--- config.mk ---
export PLATFORM = asap7
export DESIGN_NAME = cga_fitness_scheduler
export DESIGN_NICKNAME = d
export VERILOG_FILES = /design/src/rtl/cga_pkg.sv /design/src/rtl/cga_timeout_counter.sv /design/src/rtl/cga_fitness_scheduler.sv
export SDC_FILE = /design/constraint.sdc
export NUM_CORES = 1
export LEC_CHECK = 0
export BUFFER_PORTS_ARGS = -buffer_cell BUFx2_ASAP7_75t_R
export CORE_MARGIN = 2.5
export CORE_UTILIZATION = 50
export CORNER = TC
export CTS_BUF_LIST = BUFx8_ASAP7_75t_R
export DETAILED_ROUTE_END_ITERATION = 10
export MAX_ROUTING_LAYER = M5
export PLACE_DENSITY = 0.8
export SYNTH_ARGS = -nofsm -noshare
export SYNTH_HDL_FRONTEND = slang
export SYNTH_SLANG_ARGS = --single-unit
--- constraint.sdc ---
# times in ps, capacitances in fF
create_clock -name clk -period 1220 [get_ports clk]
set_input_delay 244 -clock clk [delete_from_list [all_inputs] [get_ports clk]]
set_output_delay 244 -clock clk [all_outputs]
set_load 1 [all_outputs]
--- src/rtl/cga_pkg.sv ---
// Shared definitions for the compact GA sequencers: FSM state encoding and
// default widths/limits used as parameter defaults.
package cga_pkg;

  typedef enum logic [1:0] {
    IDLE     = 2'd0,
    DISPATCH = 2'd1,
    WAIT     = 2'd2,
    RESPOND  = 2'd3
  } cga_state_e;

  localparam int unsigned CGA_IND_W     = 32;
  localparam int unsigned CGA_FIT_W     = 16;
  localparam int unsigned CGA_MAX_EVALS = 100000;
  localparam int unsigned CGA_TIMEOUT   = 1024;
  localparam int unsigned CGA_CNT_W     = 32;

endpackage

--- src/rtl/cga_timeout_counter.sv ---
// Cycle counter for evaluator timeouts. clear restarts from zero, en advances
// it, and expire flags the terminal count TimeoutCycles-1. The count holds at
// the terminal value; callers qualify expire with their own wait state.
// rst is asynchronous and active-low.
module cga_timeout_counter
  import cga_pkg::*;
#(
  parameter int unsigned TimeoutCycles = CGA_TIMEOUT
)(
  input  logic clk,
  input  logic rst,
  input  logic clear,
  input  logic en,
  output logic expire
);

  localparam int unsigned CW = (TimeoutCycles > 1) ? $clog2(TimeoutCycles) : 1;
  localparam logic [CW-1:0] LAST = CW'(TimeoutCycles - 1);

  logic [CW-1:0] cnt;

  // Advance while enabled, restart on clear, stop at the terminal count
  always_ff @(posedge clk or negedge rst) begin
    if (!rst)                     cnt <= '0;
    else if (clear)               cnt <= '0;
    else if (en && (cnt != LAST)) cnt <= cnt + 1'b1;
  end

  assign expire = (cnt == LAST);

endmodule

--- src/rtl/cga_fitness_scheduler.sv ---
// Fitness evaluation sequencer for the compact GA core. Detects the core's
// test request, latches the candidate, runs a start/done handshake with the
// external evaluator (with timeout), returns fitness and counts evaluations.
// rst is asynchronous and active-low.
// Optional build macro CGA_BEST_TRACK_EN adds best_individual/best_fitness.
module cga_fitness_scheduler
  import cga_pkg::*;
#(
  parameter int unsigned IndividualWidth = CGA_IND_W,
  parameter int unsigned FitnessWidth    = CGA_FIT_W,
  parameter int unsigned MaxEvaluations  = CGA_MAX_EVALS,
  parameter int unsigned TimeoutCycles   = CGA_TIMEOUT,
  parameter int unsigned CountWidth      = CGA_CNT_W
)(
  input  logic                       clk,
  input  logic                       rst,
  input  logic                       enable,
  input  logic [IndividualWidth-1:0] individual,
  input  logic                       test_individual,
  output logic                       fitness_end,
  output logic [FitnessWidth-1:0]    fitness,
  output logic                       eval_start,
  output logic [IndividualWidth-1:0] eval_individual,
  input  logic                       eval_done,
  input  logic [FitnessWidth-1:0]    eval_fitness,
  output logic [CountWidth-1:0]      eval_count,
  output logic                       run_done,
  output logic                       timeout_err
`ifdef CGA_BEST_TRACK_EN
  ,
  output logic [IndividualWidth-1:0] best_individual,
  output logic [FitnessWidth-1:0]    best_fitness
`endif
);

  cga_state_e state, state_nxt;

  logic                  ti_p0, ti_p1;
  logic                  req, pend, accept;
  logic                  cap_done, cap_to, respond;
  logic                  tmo_clear, tmo_en, tmo_expire;
  logic [CountWidth-1:0] count_inc;

  // Saturating increment: the evaluation counter sticks at all-ones
  function automatic logic [CountWidth-1:0] sat_inc(input logic [CountWidth-1:0] v);
    return (&v) ? v : v + 1'b1;
  endfunction

  assign count_inc = sat_inc(eval_count);

  // Register the request strobe and keep a delayed copy for edge detection
  always_ff @(posedge clk or negedge rst) begin
    if (!rst) begin
      ti_p0 <= 1'b0;
      ti_p1 <= 1'b0;
    end else begin
      ti_p0 <= test_individual;
      ti_p1 <= ti_p0;
    end
  end

  assign req = ti_p0 & ~ti_p1;

  // One-deep pending request; an edge arriving while one is already pending is
  // dropped, but an edge coinciding with acceptance of the pending one is kept
  always_ff @(posedge clk or negedge rst) begin
    if (!rst)        pend <= 1'b0;
    else if (accept) pend <= pend & req;
    else if (req)    pend <= 1'b1;
  end

  // FSM state register
  always_ff @(posedge clk or negedge rst) begin
    if (!rst) state <= IDLE;
    else      state <= state_nxt;
  end

  // Next-state logic and per-state strobes; eval_done outranks a same-cycle timeout
  always_comb begin
    state_nxt  = state;
    accept     = 1'b0;
    eval_start = 1'b0;
    tmo_clear  = 1'b0;
    tmo_en     = 1'b0;
    cap_done   = 1'b0;
    cap_to     = 1'b0;
    respond    = 1'b0;
    unique case (state)
      IDLE: begin
        if ((req || pend) && enable && !run_done) begin
          accept    = 1'b1;
          state_nxt = DISPATCH;
        end
      end
      DISPATCH: begin
        eval_start = 1'b1;
        tmo_clear  = 1'b1;
        state_nxt  = WAIT;
      end
      WAIT: begin
        tmo_en = 1'b1;
        if (eval_done) begin
          cap_done  = 1'b1;
          state_nxt = RESPOND;
        end else if (tmo_expire) begin
          cap_to    = 1'b1;
          state_nxt = RESPOND;
        end
      end
      RESPOND: begin
        respond   = 1'b1;
        state_nxt = IDLE;
      end
      default: state_nxt = IDLE;
    endcase
  end

  cga_timeout_counter #(
    .TimeoutCycles(TimeoutCycles)
  ) u_timeout (
    .clk   (clk),
    .rst   (rst),
    .clear (tmo_clear),
    .en    (tmo_en),
    .expire(tmo_expire)
  );

  // Latch the candidate on acceptance; capture the result or zero it on timeout
  always_ff @(posedge clk or negedge rst) begin
    if (!rst) begin
      eval_individual <= '0;
      fitness         <= '0;
    end else begin
      if (accept)      eval_individual <= individual;
      if (cap_done)    fitness         <= eval_fitness;
      else if (cap_to) fitness         <= '0;
    end
  end

  // Completion flag, evaluation counter, run limit and sticky timeout status
  always_ff @(posedge clk or negedge rst) begin
    if (!rst) begin
      fitness_end <= 1'b0;
      eval_count  <= '0;
      run_done    <= 1'b0;
      timeout_err <= 1'b0;
    end else begin
      if (accept)       fitness_end <= 1'b0;
      else if (respond) fitness_end <= 1'b1;
      if (respond) begin
        eval_count <= count_inc;
        if ((MaxEvaluations != 0) && (count_inc == CountWidth'(MaxEvaluations)))
          run_done <= 1'b1;
      end
      if (cap_to) timeout_err <= 1'b1;
    end
  end

`ifdef CGA_BEST_TRACK_EN
  logic timed_out;

  // Remember whether the evaluation in flight ended by timeout
  always_ff @(posedge clk or negedge rst) begin
    if (!rst)          timed_out <= 1'b0;
    else if (cap_done) timed_out <= 1'b0;
    else if (cap_to)   timed_out <= 1'b1;
  end

  // Keep the strictly-best completed candidate; timed-out results never count
  always_ff @(posedge clk or negedge rst) begin
    if (!rst) begin
      best_individual <= '0;
      best_fitness    <= '0;
    end else if (respond && !timed_out && (fitness > best_fitness)) begin
      best_individual <= eval_individual;
      best_fitness    <= fitness;
    end
  end
`endif

endmodule

Word-level counts from Yosys, hierarchy flattened
Cells that the tools add are included.
Word-level totals
  register bits: 98
  output and inout port bits: 84
Cells by class
  $add $sub $neg: 2
  equal/unequal tests: 8
  muxes and demuxes: 23
  bitwise logic cells: 3
  reduce and logical (&&, ||, !) cells: 13
Operators by type and width (count)
  adder 32 x 1 -> 32 bit, second input constant: 1
  equality test 32 x 17 -> 1 bit, second input constant: 1
  two-way mux 16 bit: 2
  two-way mux 32 bit: 1
  AND reduction 32 bit: 1
  two-way mux 10 bit: 2
  two-way mux 1 bit: 14
  adder 10 x 1 -> 10 bit, second input constant: 1
  equality test 10 bit, second input constant: 1
  != test 10 bit, second input constant: 1
  one-hot mux 2 bit (4 select lines): 1
  nonzero test 2 bit: 4
  two-way mux 2 bit: 3
  equality test 2 bit, second input constant: 2
  AND reduction 2 bit: 2
  logical AND 1 bit: 3
  != test 3 bit, second input constant: 1
  bitwise AND 1 bit: 2
  equality test 2 x 1 -> 1 bit, second input constant: 1
  zero test 2 bit: 1
  != test 2 bit, second input constant: 1
  zero test 1 bit: 1
  logical OR 1 bit: 1
  inverter 1 bit: 1

Longest topological paths before layout
Gate-level depths: netlist of run 1.
  depth in word-level cells: 8
  gate-level depth with buffers: 9
  mapped depth without buffers: 8

Cells and area by module
Synthesis of run 1 repeated with hierarchy kept, for this count alone.
Unflattened totals
  cells, all modules: 504
  area total of the unflattened synthesis: 72.871 sq um
By module, submodules not included
  cga_fitness_scheduler: times used 1, cells each 449, area each 64.735 sq um
  cga_timeout_counter: times used 1, cells each 55, area each 8.136 sq um

Worst setup path after synthesis of run 1
No wires, ideal clock.
  path kind: register to register
  start point: register eval_count[5]
  end point: register run_done
  arrival time: 421.5 ps
  required time: 1195.7 ps
  slack: 774.2 ps
  cell stages (with the launch flop): 10
  path buffers: 1
  cells stage by stage: DFFASRHQNx1 OR5x1 OR3x2 OR4x1 BUFx6f OR3x2 AO21x1 OR5x1 OR5x1 OAI21x1
On the way
  word-level cells in the longest chain between the ends: 4
RTL lines
  from (decl): line cga_fitness_scheduler.sv:26  | output logic [CountWidth-1:0] eval_count,
  from (signal assigned): line cga_fitness_scheduler.sv:151  | eval_count <= count_inc;
  adder 32 x 1 -> 32 bit or AND reduction 32 bit (tied branches): line cga_fitness_scheduler.sv:46  | return (&v) ? v : v + 1'b1;
  two-way mux 32 bit (*): line cga_fitness_scheduler.sv:46
  equality test 32 x 17 -> 1 bit (*): line cga_fitness_scheduler.sv:152  | if ((MaxEvaluations != 0) && (count_inc == CountWidth'(MaxEvaluations)))
  AND reduction 2 bit (no source line) (*)
  to (signal assigned): line cga_fitness_scheduler.sv:145  | run_done <= 1'b0;
  to (signal assigned): line cga_fitness_scheduler.sv:153  | run_done <= 1'b1;
  to (decl): line cga_fitness_scheduler.sv:27  | output logic run_done,
Mark *: on every way between the ends. The rest lies on a longest branch, timed or not.
A chain may end at the register's enable or synchronous reset.

Worst setup path in the final report of run 1
  start point: input port enable
  end point: register eval_individual[27]
On the way
  word-level cells in the longest chain between the ends: 4
RTL lines
  from (decl): line cga_fitness_scheduler.sv:17  | input logic enable,
  logical AND 1 bit (2 in series): line cga_fitness_scheduler.sv:90  | if ((req || pend) && enable && !run_done) begin
  two-way mux 1 bit: line cga_fitness_scheduler.sv:90
  two-way mux 1 bit: line cga_fitness_scheduler.sv:88  | unique case (state)
  to (signal assigned): line cga_fitness_scheduler.sv:134  | if (accept) eval_individual <= individual;
  to (decl): line cga_fitness_scheduler.sv:23  | output logic [IndividualWidth-1:0] eval_individual,
No other way between the ends.

==> out/metrics.yaml, run 1 <==
setup_path:
  rrSetupSlack_ps: 710
  slowest_stage: "INVx1"
  ff2ff_path_depth: 8
  crit_arrival_ps: 612
  r2r_start: "eval_count[0]"
  slowest_delay_ps: 157
  startpoint: "enable"
  path_max_fanout: 34
  cp-start-kind: "input pin"
  crit_type: "in2reg"
  critical_path.cell_chain: "BUFx2, OA211x2, AND3x1, INVx1, OR2x2, OA21x2"
  endpoint_kind: "register"
  cp-endpoint: "eval_individual[27]"
  worst_r2r_endpoint: "run_done"
  cp.required_ps: 1257
pwr:
  total_power_mw: 0.373
  cellPowerDensity_mw_per_mm2: 4120
  ir_worst_vdd_uv: 1330
  p_leak_nw: 64.8
synthesis:
  ys_ff_latch: 98
  synthCells: 508
  syn_avg_cell_area_um2: 0.144
  seq_area_frac_synth_pct: 50.9
  synth_cell_types: 29
  ys_warn_count: 1
  synth_area_um2: 72.9
clocking:
  clock-sinks: 98
  cts_setup_buffers: 0
  cts_buffer_depth: 2
  cts_made_buffers: 9
  cts_hold_buf: 0
  cts-resized-gates: 0
  clkLatencyLatePin_ps: 56
  tritoncts: "done"
  cts_root_buf: "BUFx8"
  cts-htree-levels: 3
  path_clk_slew_ps: 19
final_layout:
  final_cells: 822
  area_growth_pct: 24.3
  diodes: 0
  final_cell_mix: "135 x BUFx2, 98 x DFFASRHQNx1, 98 x TIEHIx1"
  final_nets: 784
  layout_commonest_cell: "BUFx2"
  drive_above_1_share_pct: 36.4
place:
  hpwl_um: 1330
  place.gp.congestion: 0.595
  post-place-cells: 806
  io_buffers: 136
  pre_cts_slack_ps: 579
die:
  coreArea_um2: 139
  ios: 137
  die_x_um: 17.1
  row_count: 43
  start_util_pct: 52.4
  die_h_um: 17.1
  dieArea_um2: 292
global_routing:
  grt_usage_pct: 9.15
  grt_pass1_vias: 5013
  grt_pass1_wl_um: 2580
  grt_max_degree: 77
  gr-total-overflow: 0
routing:
  drt_wl_total_um: 1690
  dr_total_vias: 5379
  vias_per_cell: 6.54
  wl_per_cell_um: 2.05
  antenna_left: 0
  drt-m2-wl_um: 542
  route.m3.wl_um: 801
  drc_errors: 0
  m4WireLength_um: 200
  drtPass1Iterations: 4
  drt_iter0_markers: 130
sta:
  tns_ps: 0
  hold-worst-slack_ps: 48.1
  worst_slack_ps: 644
  tightest_slew_ps: 240
  post-route-period-util_pct: 47.2
  rsz0062_at_grt: "no"
  finalSetupViolCount: 0
  timing.fmax_mhz: 1740
  max-slew-margin-rel_pct: 25.1
  post-route-min-period_ps: 576
  finClkSkew_ps: 3.80
  drv_slew: 0
  hold_viol_final: 0
worst_hold_path:
  hold_class: "reg2reg"
status:
  status: "completed"
run:
  drv_cap: 0
synthesized netlist by cell type (all sizes together):
cell / n / area (um2)
AND2: 42 / 3.67
BUF: 22 / 1.68
OAI21: 15 / 1.75
AOI22: 2 / 0.292
OA22: 1 / 0.146
OAI22: 1 / 0.146
AND3: 4 / 0.350
INV: 92 / 4.02
AOI21: 3 / 0.350
OR2: 12 / 1.08
DFFASRHQN: 98 / 37.1
XOR2: 1 / 0.160
NOR2: 14 / 1.22
OR3: 28 / 2.48
OR4: 22 / 2.27
OA21: 33 / 3.37
XNOR2: 18 / 2.89
TIEHI: 1 / 0.0437
MAJ: 1 / 0.131
AO32: 16 / 1.87
NAND2: 19 / 1.66
AO21: 46 / 4.02
NOR3: 4 / 0.642
OA211: 3 / 0.350
OR5: 10 / 1.17
per-layer routing:
layer	part of all wire (%)	track usage [%]	vias to the layer above
M1	-	-	2030
M3	47	14.0	383
M5	8.4	3.97	0
M2	32	14.1	2862
M7	0	-	-
M4	12	2.44	104
M6	0	-	0
critical path: cells and delay by family:
kind,cells,cell delay [ps]
AOI/OAI and AO/OA,2,58
buffers and inverters,2,173
and+or+nand+nor,2,135
layout make-up:
| type | instances | area [um2] |
|---|---|---|
| tap | 86 | 2.51 |
| fill | 744 | 48.6 |
| inverter | 92 | 4.02 |
| multi-input combinational | 295 | 30.0 |
| clock buffer | 9 | 1.57 |
| tie | 98 | 4.29 |
| timing repair buffer | 137 | 10.0 |
| clock inverter | 7 | 1.04 |
| sequential | 98 | 37.1 |
sequential cells by signal (all words and copies together) (netlist names):
signal / count
eval_individual: 32
ti_p1: 1
eval_count: 32
run_done: 1
state: 2
fitness: 16
u_timeout.cnt: 10
ti_p0: 1
timeout_err: 1
pend: 1
fitness_end: 1
worst min-delay path by stage:
stage	from	cells after the start	end	slack, ps
final	ti_p0	1	ti_p1	48
after global routing	ti_p0	1	ti_p1	50
after CTS	ti_p0	1	ti_p1	48
after detailed placement	ti_p0	1	ti_p1	51
after global placement	ti_p0	1	ti_p1	50
after floorplan	ti_p0	1	ti_p1	48
logic make-up after synthesis:
family | count (synthesis) | synth area share (%)
other | 1 | 0.0600
AND/OR/NAND/NOR | 155 | 20.0
adder cells (fa/ha/maj) | 1 | 0.180
buffers and inverters | 114 | 7.82
AO/OA/AOI/OAI | 120 | 16.9
flip-flops | 98 | 50.9
XOR/XNOR | 19 | 4.18
stage by stage:
stage | util (%) | instance area, um2
3_5_place_dp | 63.2 | 88.0
2_1_floorplan | - | 77.2
5_1_grt | 65.1 | 90.6
6_report | 65.1 | 90.6
4_1_cts | 65.1 | 90.6
3_3_place_gp | 63.2 | 88.0
report_power, final:
group	internal [mW]	switching, mW
Clock	0.0281	0.0353
Combinational	0.0778	0.0822
Sequential	0.128	0.0219
Power figures use the tool's default switching activity.
==> run 2: changes to the inputs <==
--- a/config.mk
+++ b/config.mk
@@ -12,7 +12,7 @@
 export CTS_BUF_LIST = BUFx8_ASAP7_75t_R
 export DETAILED_ROUTE_END_ITERATION = 10
 export MAX_ROUTING_LAYER = M5
-export PLACE_DENSITY = 0.8
+export PLACE_DENSITY = 0.83
 export SYNTH_ARGS = -nofsm -noshare
 export SYNTH_HDL_FRONTEND = slang
 export SYNTH_SLANG_ARGS = --single-unit
==> constraint.sdc (replaced) <==
# times in ps, capacitances in fF
create_clock -name clk -period 480 [get_ports clk]
set_input_delay 96 -clock clk [delete_from_list [all_inputs] [get_ports clk]]
set_output_delay 96 -clock clk [all_outputs]
set_load 1 [all_outputs]
==> run 2 against run 1 <==
Net effect: critical path depth is 3 higher; worst setup slack lost 610 ps; clock-buffer cell count up 2; register-to-register slack got worse by 680 ps; largest cell class unchanged; non-clock buffer count is 10 higher; core utilization up 0.73 points; combinational power increased to 2.6 times the previous value; sequential share of layout area down 0.46 points; hold slack worse by 8.2 ps; clock skew rose by 0.46 ps; largest power group unchanged; flip-flop and latch count did not move; sequential power increased to 2.5 times the previous value.
==> out/metrics.yaml, run 2 (synthesized netlist as in run 1, its figures left out) <==
clocking:
  cts_hold_buf: 0
  path_clk_slew_ps: 20
  cts-resized-gates: 0
  cts-htree-levels: 3
  clock-sinks: 98
  tritoncts: "done"
  clkLatencyLatePin_ps: 56
  cts_made_buffers: 9
  cts_buffer_depth: 2
  cts_setup_buffers: 0
  cts_root_buf: "BUFx8"
place:
  io_buffers: 136
  dpl-instance-area_um2: 88.9
  place.gp.congestion: 0.595
  hpwl_um: 1390
final_layout:
  regArea_um2: 37.1
  final_cell_mix: "135 x BUFx2, 98 x DFFASRHQNx1, 98 x TIEHIx1"
  final_nets: 794
  reg.largest.list: "eval_count x32, eval_individual x32, fitness x16"
  area_growth_pct: 25.7
  fill_cells: 727
  drive_above_1_share_pct: 37.3
  multiInputGateArea_um2: 30.0
  final_util_pct: 65.8
  final_area_um2: 91.6
  diodes: 0
  layout_commonest_cell: "BUFx2"
global_routing:
  grt_usage_pct: 9.27
  grt_max_degree: 68
  grt_pass1_vias: 5104
  gr-total-overflow: 0
  grt_pass1_wl_um: 2640
die:
  die_h_um: 17.1
  dieArea_um2: 292
  row_count: 43
  die_x_um: 17.1
  coreArea_um2: 139
  start_util_pct: 52.4
  ios: 137
routing:
  drc_errors: 0
  drt_wl_total_um: 1740
  dr_total_vias: 5517
  drtPass1Iterations: 3
  drt_iter0_markers: 237
  wl_per_cell_um: 2.09
  antenna_left: 0
  vias_per_cell: 6.63
sta:
  post-route-period-util_pct: 93.3
  drv_slew: 0
  max-slew-margin-rel_pct: 28.3
  hold_viol_final: 0
  post-route-min-period_ps: 448
  tns_ps: 0
  finalSetupViolCount: 0
  rsz0062_at_grt: "no"
  tightest_slew_ps: 229
  timing.fmax_mhz: 2230
  finClkSkew_ps: 4.25
setup_path:
  r2r_start: "eval_count[6]"
  path_max_fanout: 9
  cp-start-kind: "register"
  crit_type: "reg2reg"
  ff2ff_path_depth: 9
  worst_r2r_endpoint: "run_done"
  crit_arrival_ps: 484
  startpoint: "eval_count[6]"
  rrSetupSlack_ps: 32
  cp.required_ps: 516
  endpoint_kind: "register"
run:
  drv_cap: 0
status:
  status: "completed"
pwr:
  p_leak_nw: 67.2
  ir_worst_vdd_uv: 3580
  seqPwrFrac_pct: 39.0
  power_switching_mw: 0.359
  switching_share_pct: 37.0
  power_frac_comb_pct: 43.1
  clkPwrFrac_pct: 17.9
  cellPowerDensity_mw_per_mm2: 10600
  p_int_mw: 0.612
worst_hold_path:
  hold_depth: 1
  hold_class: "in2reg"
  hold-path-endpoint: "ti_p0"
  holdCritStartpoint: "test_individual"
run 2: changes by cell type in the layout (fill, tap and decap cells not counted):
cell,previous run,this run
BUFx6f,0,1
BUFx8,9,11
CKINVDCx5p33,2,0
INVx5,0,1
CKINVDCx6p67,0,1
INVx6,1,2
INVx2,2,0
BUFx3,2,11
INVx3,1,0
run 2: per-layer routing:
layer	global-route usage (%)	vias to the layer above	wire, um
M7	-	-	0
M6	-	0	0
M5	4.14	0	166
M4	2.86	105	191
M3	14.3	359	841
M2	13.6	3003	538
M1	-	2050	-
run 2: layout make-up:
type	instances	area share [%]
clock buffer	11	2.10
clock inverter	5	0.843
inverter	92	4.39
multi-input combinational	295	32.8
sequential	98	40.5
tap	86	2.74
tie	98	4.68
timing repair buffer	147	11.9
run 2: worst max path at each step:
stage	endpoint	slack, ps	cells after the start
after detailed placement	run_done	34	9
after global routing	run_done	27	9
final	run_done	32	9
after CTS	run_done	35	9
after global placement	run_done	42	9
after floorplan	run_done	34	9
run 2: critical path, stage by stage, from the launching register on:
cell	delay [ps]
DFFASRHQNx1	75
OR5x1	61
OR3x2	51
OR4x1	46
BUFx3	30
OA21x2	27
XNOR2x2	27
OR5x1	46
OR5x1	50
OAI21x1	13
run 2: power by group through the flow:
stage	combinational (mW)	sequential (mW)	clock, mW
2_1_floorplan	0.299	0.374	0
5_1_grt	0.442	0.383	0.184
3_3_place_gp	0.415	0.382	0
6_report	0.419	0.378	0.174
4_1_cts	0.423	0.378	0.176
3_5_place_dp	0.421	0.384	0
run 2: stage by stage:
step           total power [mW]  setup WS, ps  hold WS [ps]  std cells
6_report                  0.971          32.0          39.9        832
5_1_grt                    1.01          27.5          36.8        832
4_1_cts                   0.977          34.9          38.8        832
3_5_place_dp              0.805          34.5          49.9        816
3_3_place_gp              0.797          42.0          49.2        816
2_1_floorplan             0.673          34.2          48.1        605
==> run 3: changes to the inputs <==
--- a/config.mk
+++ b/config.mk
@@ -12,7 +12,7 @@
 export CTS_BUF_LIST = BUFx8_ASAP7_75t_R
 export DETAILED_ROUTE_END_ITERATION = 10
 export MAX_ROUTING_LAYER = M5
-export PLACE_DENSITY = 0.83
+export PLACE_DENSITY = 0.8
 export SYNTH_ARGS = -nofsm -noshare
 export SYNTH_HDL_FRONTEND = slang
 export SYNTH_SLANG_ARGS = --single-unit
==> constraint.sdc (replaced) <==
# times in ps, capacitances in fF
create_clock -name clk -period 564 [get_ports clk]
set_input_delay 112.8 -clock clk [delete_from_list [all_inputs] [get_ports clk]]
set_output_delay 112.8 -clock clk [all_outputs]
set_load 1 [all_outputs]
==> run 3 against run 2 <==
Net effect: final cell count down 0.96%; worst setup slack improved by 53 ps; global-route usage shrank 0.15 points; sequential share of layout area increased by 0.29 points; core utilization down 0.46 points; register-to-register slack better by 53 ps; sequential power decreased by 14%; critical path type unchanged; largest power group unchanged.
==> out/metrics.yaml, run 3 (synthesized netlist as in run 1, its figures left out) <==
status:
  status: "completed"
place:
  place.gp.congestion: 0.605
  pre_cts_slack_ps: 87.6
  hpwl_um: 1330
  io_buffers: 136
clocking:
  cts_root_buf: "BUFx8"
  cts_buffer_depth: 2
  cts_made_buffers: 9
  cts_setup_buffers: 0
  cts-htree-levels: 3
  cts_hold_buf: 0
  clock-sinks: 98
  tritoncts: "done"
  cts-resized-gates: 0
  path_clk_slew_ps: 20
  clkLatencyLatePin_ps: 56
routing:
  drt_iter0_markers: 160
  drt-m2-wl_um: 557
  vias_per_cell: 6.59
  antenna_left: 0
  m4WireLength_um: 193
  drc_errors: 0
  route.m3.wl_um: 808
  dr_total_vias: 5433
  wl_per_cell_um: 2.07
  drtPass1Iterations: 3
  drt_wl_total_um: 1710
setup_path:
  slowest_delay_ps: 83
  crit_top_cell: "OR5x1"
  endpoint_kind: "register"
  ff2ff_path_depth: 8
  crit_type: "reg2reg"
  cp-start-kind: "register"
  critical_path.cell_chain: "OR5x1, OR3x2, OR4x1, OR3x2, AO21x1, OR5x1, OR5x1, OAI21x1"
  slowest_stage: "DFFASRHQNx1"
  path_max_fanout: 10
  cp.required_ps: 601
  crit_arrival_ps: 516
sta:
  post-route-min-period_ps: 479
  timing.fmax_mhz: 2090
  hold_viol_final: 0
  tightest_slew_ps: 240
  drv_slew: 0
  tns_ps: 0
  max-slew-margin-rel_pct: 24.9
  finalSetupViolCount: 0
  finClkSkew_ps: 3.96
  post-route-period-util_pct: 84.9
  worst_slack_ps: 85.0
  rsz0062_at_grt: "no"
die:
  coreArea_um2: 139
  ios: 137
  die_h_um: 17.1
  die_x_um: 17.1
  dieArea_um2: 292
  row_count: 43
  start_util_pct: 52.4
worst_hold_path:
  hold_depth: 1
  hold_class: "reg2reg"
global_routing:
  grt_max_degree: 62
  gr-total-overflow: 0
  grt_usage_pct: 9.13
  grt_pass1_vias: 4984
  grt_pass1_wl_um: 2610
pwr:
  ir_worst_vdd_uv: 3250
  p_leak_nw: 65.4
  cellPowerDensity_mw_per_mm2: 8970
final_layout:
  fill_cells: 743
  final_nets: 786
  reg.largest.list: "eval_count x32, eval_individual x32, fitness x16"
  final_cell_mix: "135 x BUFx2, 98 x DFFASRHQNx1, 98 x TIEHIx1"
  layout_commonest_cell: "BUFx2"
  diodes: 0
  area_growth_pct: 24.8
  drive_above_1_share_pct: 36.6
run:
  drv_cap: 0
## run 3: layout make-up
type | count | area, um2 | area share [%]
timing repair buffer | 139 | 10.2 | 11.3
sequential | 98 | 37.1 | 40.8
tie | 98 | 4.29 | 4.71
clock buffer | 9 | 1.57 | 1.73
clock inverter | 7 | 1.18 | 1.30
inverter | 92 | 4.02 | 4.42
multi-input combinational | 295 | 30.0 | 33.0
tap | 86 | 2.51 | 2.76
## run 3: critical path, delay by kind of cell (launching register included)
family          cells  cell delay (ps)
compound gates      2               40
flops               1               83
simple gates        6              335
## run 3: worst paths after layout
check	endpoint	startpoint	slack (ps)
worst max register to register	run_done	eval_count[5]	85
min in group asynchronous	eval_count[20]	rst	84
max in group asynchronous	u_timeout.cnt[5]	rst	359
worst min register to register	ti_p1	ti_p0	49
worst max-delay path	run_done	eval_count[5]	85
worst min-delay path	ti_p1	ti_p0	49
## run 3: per-layer routing
metal / vias to the layer above / part of all wire [%] / track usage, %
M6: 0 / 0 / -
M7: - / 0 / -
M3: 366 / 47 / 13.5
M4: 102 / 11 / 2.59
M2: 2931 / 33 / 14.2
M1: 2034 / - / -
M5: 0 / 8.6 / 4.11
## run 3: stage by stage
step	util (%)	power [mW]	instances	hold WS, ps	area [um2]
after floorplan	-	0.572	605	48.1	77.2
after global placement	63.4	0.675	808	49.4	88.2
after detailed placement	63.4	0.681	808	49.4	88.2
after CTS	65.4	0.823	824	48.7	91.0
after global routing	65.4	0.850	824	50.3	91.0
final	65.4	0.816	824	48.5	91.0
## run 3: power by group
group	internal, mW	switching (mW)	total, mW
logic	0.169	0.180	0.349
registers	0.276	0.0475	0.324
clock network	0.0629	0.0801	0.143
total	0.509	0.307	0.816
